==> src/rtl/nmr_bstrm_sram_arb.sv <==
// Round-robin arbiter sharing one SRAM read port between N_REQ bitstream controllers.
// One read issued per cycle; read data is routed back to its owner with a one-hot RVALID.
module nmr_bstrm_sram_arb #(
  parameter int N_REQ             = 4,
  parameter int SRAM_ADDR_WIDTH   = 8,
  parameter int SRAM_DAT_WIDTH    = 128,
  parameter int SRAM_BYTEEN_WIDTH = 16,
  parameter int RD_LAT            = 1
) (
  input  logic                               CLK,
  input  logic                               RST,
  input  logic                               ARB_EN,
  input  logic [N_REQ-1:0]                   REQ,
  input  logic [N_REQ*SRAM_ADDR_WIDTH-1:0]   REQ_ADDR,
  output logic [N_REQ-1:0]                   GNT,
  output logic [N_REQ-1:0]                   RVALID,
  output logic [SRAM_DAT_WIDTH-1:0]          RD_DAT,
  output logic                               BUSY,
  output logic [SRAM_ADDR_WIDTH-1:0]         SRAM_ADDR,
  output logic                               SRAM_CS,
  output logic                               SRAM_CLKEN,
  output logic                               SRAM_WR,
  output logic [SRAM_DAT_WIDTH-1:0]          SRAM_WR_DAT,
  output logic [SRAM_BYTEEN_WIDTH-1:0]       SRAM_BYTEEN,
  input  logic [SRAM_DAT_WIDTH-1:0]          SRAM_RD_DAT
);

  localparam int AW = SRAM_ADDR_WIDTH;
  localparam int IW = $clog2(N_REQ);

  typedef enum logic [1:0] {ST_IDLE, ST_RUN, ST_DRAIN} state_e;

  state_e                     state_q, state_d;
  logic [IW-1:0]              ptr_q, ptr_d;
  logic [IW-1:0]              gid_q, gid_d;
  logic [N_REQ-1:0]           gnt_q, gnt_d;
  logic                       cs_q, cs_d;
  logic [AW-1:0]              addr_q, addr_d;
  logic [RD_LAT-1:0]          pv_q, pv_d;
  logic [RD_LAT-1:0][IW-1:0]  pid_q, pid_d;

  logic [N_REQ-1:0]           eligible;
  logic [IW-1:0]              win_id;
  logic                       win_found;
  logic                       arb_go;
  logic                       in_flight;

  function automatic logic [IW-1:0] wrap_idx(input int unsigned v);
    return IW'(v % N_REQ);
  endfunction

  // NOTE: every combinational output gets a default before any branch, so no latch can be inferred.
  always_comb begin
    eligible  = REQ & ~gnt_q;
    win_found = 1'b0;
    win_id    = ptr_q;
    for (int k = 0; k < N_REQ; k++) begin
      if (!win_found && eligible[wrap_idx(32'(ptr_q) + 32'(k))]) begin
        win_found = 1'b1;
        win_id    = wrap_idx(32'(ptr_q) + 32'(k));
      end
    end
    arb_go = ARB_EN && win_found;

    gnt_d = '0;
    if (arb_go) gnt_d[win_id] = 1'b1;
    cs_d   = arb_go;
    addr_d = arb_go ? REQ_ADDR[win_id*AW +: AW] : addr_q;
    gid_d  = arb_go ? win_id : gid_q;
    ptr_d  = arb_go ? wrap_idx(32'(win_id) + 32'd1) : ptr_q;
  end

  // Return pipeline: stage 0 takes the read issued this cycle; the last stage drives RVALID.
  always_comb begin
    pv_d      = '0;
    pid_d     = '0;
    pv_d[0]   = cs_q;
    pid_d[0]  = gid_q;
    for (int k = 1; k < RD_LAT; k++) begin
      pv_d[k]  = pv_q[k-1];
      pid_d[k] = pid_q[k-1];
    end

    // Reads that will still be outstanding after this edge; the returning stage is excluded.
    in_flight = cs_q;
    for (int k = 0; k < RD_LAT - 1; k++) in_flight = in_flight | pv_q[k];

    RVALID = '0;
    if (pv_q[RD_LAT-1]) RVALID[pid_q[RD_LAT-1]] = 1'b1;
  end

  always_comb begin
    state_d = state_q;
    case (state_q)
      ST_IDLE:  if (ARB_EN && (|REQ)) state_d = ST_RUN;
      ST_RUN:   if (!arb_go) state_d = in_flight ? ST_DRAIN : ST_IDLE;
      ST_DRAIN: begin
        if (arb_go)          state_d = ST_RUN;
        else if (!in_flight) state_d = ST_IDLE;
      end
      default:  state_d = ST_IDLE;
    endcase
  end

  // NOTE: sequential state uses non-blocking assignments so all flops update from pre-edge values.
  always_ff @(posedge CLK) begin
    if (!RST) begin
      state_q <= ST_IDLE;
      ptr_q   <= '0;
      gid_q   <= '0;
      gnt_q   <= '0;
      cs_q    <= 1'b0;
      addr_q  <= '0;
      // NOTE: the return pipeline is reset so reads granted before reset never report RVALID.
      pv_q    <= '0;
      pid_q   <= '0;
    end else begin
      state_q <= state_d;
      ptr_q   <= ptr_d;
      gid_q   <= gid_d;
      gnt_q   <= gnt_d;
      cs_q    <= cs_d;
      addr_q  <= addr_d;
      pv_q    <= pv_d;
      pid_q   <= pid_d;
    end
  end

  assign GNT         = gnt_q;
  assign SRAM_CS     = cs_q;
  assign SRAM_ADDR   = addr_q;
  assign BUSY        = (state_q != ST_IDLE);
  assign RD_DAT      = SRAM_RD_DAT;
  assign SRAM_CLKEN  = 1'b1;
  assign SRAM_WR     = 1'b0;
  assign SRAM_WR_DAT = '0;
  assign SRAM_BYTEEN = '1;

endmodule
==> config.mk <==
export PLATFORM = ihp-sg13g2
export DESIGN_NAME = nmr_bstrm_sram_arb
export DESIGN_NICKNAME = d
export VERILOG_FILES = /design/src/rtl/nmr_bstrm_sram_arb.sv
export SDC_FILE = /design/constraint.sdc
export NUM_CORES = 1
export LEC_CHECK = 0
export BUFFER_PORTS_ARGS = -buffer_cell sg13g2_buf_2
export CORE_MARGIN = 17
export CORE_UTILIZATION = 25
export CTS_BUF_LIST = sg13g2_buf_4 sg13g2_buf_8
export DETAILED_ROUTE_END_ITERATION = 12
export MAX_ROUTING_LAYER = Metal4
export PLACE_DENSITY = 0.7
export SYNTH_ARGS = -nofsm -noshare
export SYNTH_HDL_FRONTEND = slang
export SYNTH_SLANG_ARGS = --single-unit
==> constraint.sdc <==
create_clock -name CLK -period 1.1 [get_ports CLK]
set_input_delay 0 -clock CLK [delete_from_list [all_inputs] [get_ports CLK]]
set_output_delay 0 -clock CLK [all_outputs]
set_load 0.005 [all_outputs]
==> reports/summary.txt, run 1 <==
Fill cell count - 1,268
# setup viols final - 14
Period utilization - 1.04
Total global-route track usage - 0.0748
Metal3 Use GR - 0.0726
Internal - 1.60 mW
Final WL - 13,100 um
Iteration-0 DRC Markers - 208
P_sw - 515 uW
Worst path required time - 1.17 ns
Max Cap Viol - 0
Final ANT Viol Nets - 0
Post-synth cell types - 30
Max H-tree Level - 2
Fraction of layout cells with a size suffix above 1 - 0.219
HPWL Detailed - 11,100 um
Setup ws final - -0.0432 ns
Crit path time final - 1.14 ns
Setup Crit Path Kind - flop to flop
Metal4 Use GR - 0.0247
Gr ovfl total - 0
VDD IR-drop max - 0.00462 V
Worst-path fanout max - 8
Die Y-Extent - 169 um
Final Hold Fails - 0
Cells after DPL - 434
Tightest Pin Transition - 0.213 ns
# hold bufs at CTS - 0
CP arrival - 1.21 ns
Starting Density - 0.257
Well tap count - 0
Most Crowded Layer GR - Metal2
Hold slack - 0.00000380 ns
DR vias/cell - 4.77
Run status - complete, but fails checks
Pwr Density - 432 mW/mm^2
Static Leak - 816 nW
Via count - 2,158
Max-fanout violation count - 0
CTS tree - built
Total Nets Final - 619
# rows - 35
Post-route insts no fill - 452
Seq. cell area - 0.00108 mm^2
Root Buffer - buf_4
RSZ-0062 raised after global routing - true
Clk pwr share - 0.164
Buffers on Ports - 56
Worst-Skew Late Latency - 0.19 ns
Comb power frac - 0.276
Avg Cell Area, Syn - 10.2 um^2
DIE WIDTH - 169 um
DRC - 0
Slew headroom - 0.915
Clk slew on worst S/H paths - 0.04 ns
TritonCTS sink count - 22
Cells after Synth - 449
Metal2 Use GR - 0.128
Core area - 0.0178 mm^2
I/O pin count - 459
Peak Freq - 875 MHz
Initial antenna violation count - 0
Largest net degree at the start of global routing - 9
#FFs+latches synth - 22
First-pass GRT wire length - 17,000 um
Setup WS pre-CTS - -0.0719 ns
Area of the multi-input gates - 0.00131 mm^2
Max Slew Vio Count - 0
Warnings, synthesis - 1
CP Launch Type - flop
Combined area of all synthesized cells - 0.00457 mm^2
Sw frac - 0.244
Crit. End Element - flop
Register area share after synthesis - 0.236
Routed len/inst - 28.9 um
Failing checks - setup timing
Clk buf depth - 2
Placer Congestion - 0.708
Synthesis-to-layout area growth - 6.95%
Setup Skew - 0.00354 ns
Ant. Diodes - 0
DR pass1 iterations - 4
CTS Buf Count - 5
Sequential power share - 0.559
Vias in the first global route - 2,174
Hold Path Class - input port to output port
Die area - 0.0286 mm^2
## path summary, 6_finish.rpt
check / cells past startpoint / end / slack (ns) / from
worst max-delay path: 9 / SRAM_ADDR[4] / -0.04 / GNT[0]
worst min-delay path: 0 / RD_DAT[72] / 0.000004 / SRAM_RD_DAT[72]
worst max register to register: 9 / SRAM_ADDR[4] / -0.04 / GNT[0]
worst min register to register: 1 / pid_q[1] / 0.28 / gid_q[1]
## cells in the final DEF, fill, tap and decap left out
master and instances:
tielo 129, buf_2 65, tiehi 39, buf_1 39, o21ai_1 25, dfrbpq_1 19, a21oi_1 19, inv_1 14
and3_1 11, a221oi_1 10, buf_4 10, nor2_1 8, nor3_1 6, nand3_1 6, nor2b_1 6, and2_1 5
nand2b_2 4, nand2_2 4, dfrbpq_2 3, nand4_1 3, nand2_1 3, nor2b_2 3, a21o_1 3, buf_8 3
inv_2 2, a22oi_1 2, nor4_1 2, a21oi_2 2, buf_16 2, or2_1 1, nand2b_1 1, and2_2 1
nand3b_1 1, xor2_1 1
## layout make-up
type	instances	share of cell area
clock buffers	5	0.0149
repair buffers	114	0.227
flip-flops and latches	22	0.222
clock inverters	2	0.00223
tie cells	168	0.250
multi-input cells	127	0.269
inverters	14	0.0163
## flip-flops by register name (all words and copies together) (netlist names)
name	flops
pid_q	2
SRAM_CS	1
gid_q	2
ptr_q	2
GNT	4
pv_q	1
SRAM_ADDR	8
state_q	2
## power by group through the flow
stage	Clock, mW	Sequential (mW)	Combinational (mW)
global placement	0	1.19	0.511
finish	0.347	1.18	0.584
global route	0.396	1.19	0.652
floorplan	0	1.19	0.504
CTS	0.364	1.18	0.541
detailed placement	0	1.19	0.512
## metal layers
metal,up-vias,wire (um)
Metal5,-,0
Metal2,968,7110
Metal3,160,5120
Metal1,1030,-
Metal4,0,816
## cell usage after synthesis
master | count | area [um^2]
buf_1 | 278 | 2020
o21ai_1 | 25 | 227
dfrbpq_1 | 22 | 1080
a21oi_1 | 21 | 191
inv_1 | 12 | 65.3
and3_1 | 11 | 140
a221oi_1 | 10 | 145
nor2_1 | 8 | 58.1
and2_1 | 6 | 54.4
nand3_1 | 6 | 54.4
nor2b_1 | 6 | 54.4
nor3_1 | 6 | 54.4
nand2_1 | 5 | 36.3
buf_4 | 4 | 58.1
a21o_1 | 3 | 38.1
nand2b_2 | 3 | 43.5
nand4_1 | 3 | 32.7
nor2b_2 | 3 | 38.1
a22oi_1 | 2 | 21.7
inv_2 | 2 | 14.5
nand2_2 | 2 | 21.8
nand2b_1 | 2 | 18.1
nor4_1 | 2 | 21.8
buf_2 | 1 | 9.07
buf_8 | 1 | 23.6
nand3b_1 | 1 | 12.7
or2_1 | 1 | 9.07
tiehi | 1 | 7.26
tielo | 1 | 7.26
xor2_1 | 1 | 14.5
## timing repair
action,CTS,global route
gates resized for setup,9,7
setup buffers,6,5
gates cloned,0,0
pin swaps,15,6
setup endpoints to repair,16,18
## cell families (layout without fill, tap and decap cells)
kind of cell	Yosys count	after routing	share of synthesized area
buffers and inverters	298	135	0.479
AND/OR/NAND/NOR	65	65	0.142
other	2	168	0.00318
AO/OA/AOI/OAI	61	61	0.136
flip-flops	22	22	0.236
XOR/XNOR	1	1	0.00318
## worst max-delay path, cell delays in order, from the launching register on
cell and delay (ns):
dfrbpq_1 0.19, nor2b_2 0.11, nand2_2 0.11, buf_2 0.10, and3_1 0.08, o21ai_1 0.10
buf_2 0.13, buf_8 0.09, o21ai_1 0.05, a21oi_1 0.07
## metrics by stage
stage / power (mW) / area [um^2] / TNS, ns / utilization
after floorplan: 1.69 / 5770 / 0 / -
after CTS: 2.09 / 4820 / -0.198 / 0.271
after global placement: 1.70 / 4650 / -0.315 / 0.261
after detailed placement: 1.70 / 4650 / -0.665 / 0.261
after global routing: 2.23 / 4880 / -2.33 / 0.275
final: 2.11 / 4880 / -0.425 / 0.275
Power figures use the tool's default switching activity.
==> inputs of run 2 (changes only) <==
Settings changed: PLACE_DENSITY 0.7 to 0.67.
Clock period 1.1 ns to 1.3 ns, I/O delays scaled along.
==> reports/summary.txt, run 2 (synthesis results as in run 1) <==
Run status - finished clean
VDD IR-drop max - 0.00447 V (-3.2%)
Static Leak - 831 nW (+1.8%)
Worst path required time - 1.36 ns (+0.19 ns)
Most frequent cells in the layout - tielo (129), buf_2 (63), tiehi (39), o21ai_1 (25)
Fraction of layout cells with a size suffix above 1 - 0.194 (-0.0252)
Crit. End Element - flop
Starting Density - 0.257 (unchanged)
Largest net degree at the start of global routing - 9 (unchanged)
First-pass GRT wire length - 16,600 um (-2.2%)
CP arrival - 1.30 ns (+0.09 ns)
Clk buf depth - 2 (unchanged)
DR vias/cell - 4.88 (+2.3%)
Final Hold Fails - 0 (unchanged)
Crit path time final - 1.24 ns (+0.0942 ns)
Well tap count - 0 (unchanged)
RSZ-0062 raised after global routing - false
Initial antenna violation count - 0 (unchanged)
Vias in the first global route - 2,100 (-3.4%)
Final WL - 12,700 um (-2.7%)
Max Slew Vio Count - 0 (unchanged)
Gr ovfl total - 0 (unchanged)
Critical path cell sequence - inv_2, nor4_1, a221oi_1, o21ai_1, buf_2, a221oi_1, a21oi_1
Period utilization - 0.952 (-0.0874)
# hold bufs at CTS - 0 (unchanged)
Max-fanout violation count - 0 (unchanged)
Ant. Diodes - 0 (unchanged)
Buffers on Ports - 56 (unchanged)
Via count - 2,065 (-4.3%)
Layout Utilization - 0.253 (-0.0220)
Worst-path fanout max - 8 (unchanged)
Final ANT Viol Nets - 0 (unchanged)
WP buf/inv - 2 (-1)
Placer Congestion - 0.730 (+3.1%)
CP Launch Type - flop
Max Cap Viol - 0 (unchanged)
I/O pin count - 459 (unchanged)
Slew headroom - 0.920 (+0.00492)
Most common cell after layout, fill and taps aside - tielo
Fill cell count - 1,291 (+1.8%)
Seq. cell area - 0.00108 mm^2 (-0.50%)
Clk slew on worst S/H paths - 0.05 ns (about the same)
Hold Path Class - input port to output port
Core area - 0.0178 mm^2 (unchanged)
Total Nets Final - 590 (-4.7%)
Peak Freq - 808 MHz (-7.6%)
Critical Path Max Stage Delay - 0.25 ns (+0.06 ns)
Worst-Skew Late Latency - 0.19 ns (about the same)
Max H-tree Level - 2 (unchanged)
Area of the multi-input gates - 0.00130 mm^2 (-0.83%)
Synthesis-to-layout area growth - -1.63%
Number of flip-flops in the largest register - 8 (unchanged)
CTS Buf Count - 5 (unchanged)
DIE WIDTH - 169 um (unchanged)
Setup Crit Path Kind - flop to flop
Die area - 0.0286 mm^2 (unchanged)
Setup Skew - 0.00794 ns (+0.00441 ns)
Total Neg Setup Slack - 0 ns (+0.425 ns)
# setup viols final - 0 (-14)
Hold slack - 0.00000380 ns (+0.0000000000300 ns)
Iteration-0 DRC Markers - 255 (+23%)
TritonCTS sink count - 22 (unchanged)
DR pass1 iterations - 4 (unchanged)
Pwr Density - 381 mW/mm^2 (-12%)
# rows - 35 (unchanged)
Critical path's slowest cell - dfrbpq_1
Total global-route track usage - 0.0726 (-0.00212)
Routed len/inst - 30.0 um (+4.0%)
Cell mode on critical path - a221oi_1
Tightest Pin Transition - 0.201 ns (-0.0123 ns)
HPWL Detailed - 10,900 um (-2.3%)
CTS tree - built
CP top delay family - compound AO/OA/AOI/OAI gates
Root Buffer - buf_4
Die Y-Extent - 169 um (unchanged)
DRC - 0 (unchanged)
-- run 2: changes by cell type in the layout (fill, tap and decap cells not counted), sizes merged --
cell | before | now
buf | 119 | 90
-- run 2: path summary, 6_finish.rpt --
kind / slack (ns) / endpoint / depth (start not counted) / startpoint
worst min-delay path: 0.000004 / RD_DAT[72] / 0 / SRAM_RD_DAT[72]
worst min register to register: 0.28 / pid_q[1] / 1 / gid_q[1]
worst max register to register: 0.06 / SRAM_ADDR[3] / 7 / ptr_q[1]
worst max-delay path: 0.06 / SRAM_ADDR[3] / 7 / ptr_q[1]
-- run 2: cell type report --
cell class                 count  share of cell area
clock buffer                   5              0.0162
clock inverter                 2             0.00242
inverter                      14              0.0178
multi-input combinational    127               0.290
sequential                    22               0.240
tie                          168               0.271
timing repair buffer          85               0.163
-- run 2: metrics by stage --
stage	worst slack, ns	cell area (um^2)	cells	power, mW
2_1_floorplan	0.259	5770	615	1.43
4_1_cts	0.0220	4370	409	1.68
3_5_place_dp	0.0336	4280	402	1.37
6_report	0.0626	4490	423	1.71
5_1_grt	0.0000233	4490	423	1.81
3_3_place_gp	0.0972	4280	402	1.36
-- run 2: per-layer routing --
metal   vias up  wire (um)  GRT usage  part of all wire
Metal1      971          -          -                 -
Metal2      917       6870      0.126              0.54
Metal3      177       4820     0.0677              0.38
Metal4        0       1010     0.0261             0.079
Metal5        -          0          -                 0
-- run 2: report_power, final --
group	switching, mW	internal (mW)
combinational	0.254	0.161
clock	0.153	0.146
sequential	0.0226	0.976
total	0.429	1.28
-- run 2: timing repair --
action | CTS | global route
setup buffers | 0 | 14
endpoints found under the setup margin | 0 | 8
resized for setup | 0 | 8
hold endpoints to repair | 0 | 0
==> inputs of run 3 (changes only) <==
Settings changed: BUFFER_PORTS_ARGS -buffer_cell sg13g2_buf_2 to -buffer_cell sg13g2_buf_4.
==> reports/summary.txt, run 3 (synthesis results as in run 1) <==
Worst path required time - 1.37 ns (about the same)
Vias in the first global route - 2,036 (-3.0%)
DRC - 0 (unchanged)
Hold Path Class - input port to output port
Via count - 2,001 (-3.1%)
Period utilization - 0.931 (-0.0207)
R2R Path Start - GNT[3]
Static Leak - 830 nW (about the same)
CP arrival - 1.28 ns (-0.02 ns)
Area of placed instances - 0.00460 mm^2 (+7.5%)
HPWL Detailed - 10,900 um (-0.34%)
Gr ovfl total - 0 (unchanged)
Final WL - 12,600 um (-0.60%)
Max Slew Vio Count - 0 (unchanged)
Max Cap Viol - 0 (unchanged)
DIE WIDTH - 169 um (unchanged)
First-pass GRT wire length - 16,300 um (-1.5%)
Placer Congestion - 0.713 (-2.2%)
Total Neg Setup Slack - 0 ns (unchanged)
Pwr Density - 365 mW/mm^2 (-4.3%)
TritonCTS sink count - 22 (unchanged)
Reg2reg path depth - 8 (+1)
Starting Density - 0.257 (unchanged)
Total global-route track usage - 0.0717 (-0.000964)
VDD IR-drop max - 0.00282 V (-37%)
CTS tree - built
Hold endpoint - RD_DAT[28]
Worst-path fanout max - 8 (unchanged)
Well tap count - 0 (unchanged)
Final ANT Viol Nets - 0 (unchanged)
Synthesis-to-layout area growth - 4.49%
Clk slew on worst S/H paths - 0.05 ns (about the same)
Root Buffer - buf_4
Most frequent cells in the layout - tielo (129), buf_4 (62), tiehi (39), o21ai_1 (25)
Max H-tree Level - 2 (unchanged)
DR vias/cell - 4.81 (-1.5%)
Routed len/inst - 30.3 um (+1.1%)
Metal3 Routed Length - 4930 um (+2.2%)
Run status - finished clean
Routed wl Metal4 - 1070 um (+6.8%)
Total Nets Final - 583 (-1.2%)
Flop2flop setup slack - 0.09 ns (+0.03 ns)
Worst R2R End - SRAM_ADDR[7]
Crit. End Element - flop
Most common cell after layout, fill and taps aside - tielo
# setup viols final - 0 (unchanged)
Iteration-0 DRC Markers - 178 (-30%)
Setup Crit Path Kind - flop to flop
CTS Buf Count - 5 (unchanged)
Metal2 Wirelength - 6620 um (-3.6%)
Finished layout cell area - 0.00477 mm^2 (+6.2%)
Cells after DPL - 404 (+0.50%)
Die area - 0.0286 mm^2 (unchanged)
Number of flip-flops in the largest register - 8 (unchanged)
DR pass1 iterations - 5 (+1)
Fraction of layout cells with a size suffix above 1 - 0.200 (+0.00567)
# rows - 35 (unchanged)
CP Launch Type - flop
Clk buf depth - 2 (unchanged)
Peak Freq - 826 MHz (+2.2%)
Final Hold Fails - 0 (unchanged)
Largest net degree at the start of global routing - 9 (unchanged)
Pwr Total - 1.74 mW (+1.7%)
Hold path start - SRAM_RD_DAT[28]
Ant. Diodes - 0 (unchanged)
Die Y-Extent - 169 um (unchanged)
I/O pin count - 459 (unchanged)
Slew headroom - 0.910 (-0.00986)
Post-route insts no fill - 416 (-1.7%)
Core area - 0.0178 mm^2 (unchanged)
Tightest Pin Transition - 0.226 ns (+0.0247 ns)
Setup Skew - 0.00610 ns (-0.00184 ns)
Crit path time final - 1.21 ns (-0.0269 ns)
Max-fanout violation count - 0 (unchanged)
Worst-Skew Late Latency - 0.19 ns (about the same)
Buffers on Ports - 56 (unchanged)
Hold path depth - 0 (unchanged)
Initial antenna violation count - 0 (unchanged)
==> run 3: cell types whose count changed in the layout (fill, tap and decap cells not counted), sizes merged <==
| cell | change |
|---|---|
| buf | -8 |
| dlygate4sd3 | +1 |
==> run 3: worst max-delay path by stage <==
stage	start	cells past startpoint	end	slack, ns
5_1_grt	GNT[0]	7	SRAM_ADDR[7]	-0.02
2_1_floorplan	GNT[3]	8	SRAM_ADDR[5]	0.26
4_1_cts	GNT[2]	6	SRAM_ADDR[7]	0.03
6_report	GNT[3]	8	SRAM_ADDR[7]	0.09
3_5_place_dp	ptr_q[1]	7	SRAM_ADDR[7]	-0.02
3_3_place_gp	GNT[0]	7	SRAM_ADDR[7]	0.07
==> run 3: metrics by stage <==
step,hold WS (ns),setup WS (ns),util
after global placement,0.0000202,0.0727,0.259
after CTS,0.0000202,0.0301,0.265
after floorplan,0.0535,0.259,-
final,0.00000380,0.0895,0.268
after global routing,0.0000538,-0.0228,0.268
after detailed placement,0.0000202,-0.0180,0.259
==> run 3: worst max-delay path: stages (launching register included) <==
cell	delay [ns]
dfrbpq_1	0.20
nand2b_2	0.16
nand3_1	0.08
nand4_1	0.12
buf_2	0.15
buf_2	0.12
and3_1	0.09
o21ai_1	0.09
a21oi_1	0.07
==> run 3: power by group <==
part | switching [mW] | total (mW) | internal, mW
logic | 0.251 | 0.447 | 0.196
clock network | 0.147 | 0.294 | 0.146
registers | 0.0236 | 1.00 | 0.977
==> run 3: repair_timing <==
item / 4_1_cts / 5_1_grt
pin swaps: 0 / 3
endpoints found under the setup margin: 7 / 8
hold buffers: 1 / 0
resized for setup: 1 / 9
endpoints found under the hold margin: 4 / 0
setup buffers: 0 / 4
==> run 3: routing by layer <==
metal,up-vias,share of wire,global-route usage
Metal1,956,-,-
Metal2,875,0.52,0.121
Metal3,170,0.39,0.0675
Metal4,0,0.085,0.0272
Metal5,-,0,-
==> run 3: area by class of cell <==
| cell class | instances | area (um^2) |
|---|---|---|
| clock buffer | 5 | 72.6 |
| clock inverter | 2 | 10.9 |
| fill | 1234 | 13000 |
| inverter | 14 | 79.8 |
| multi-input combinational | 127 | 1310 |
| sequential | 22 | 1080 |
| tie | 168 | 1220 |
| timing repair buffer | 78 | 1000 |
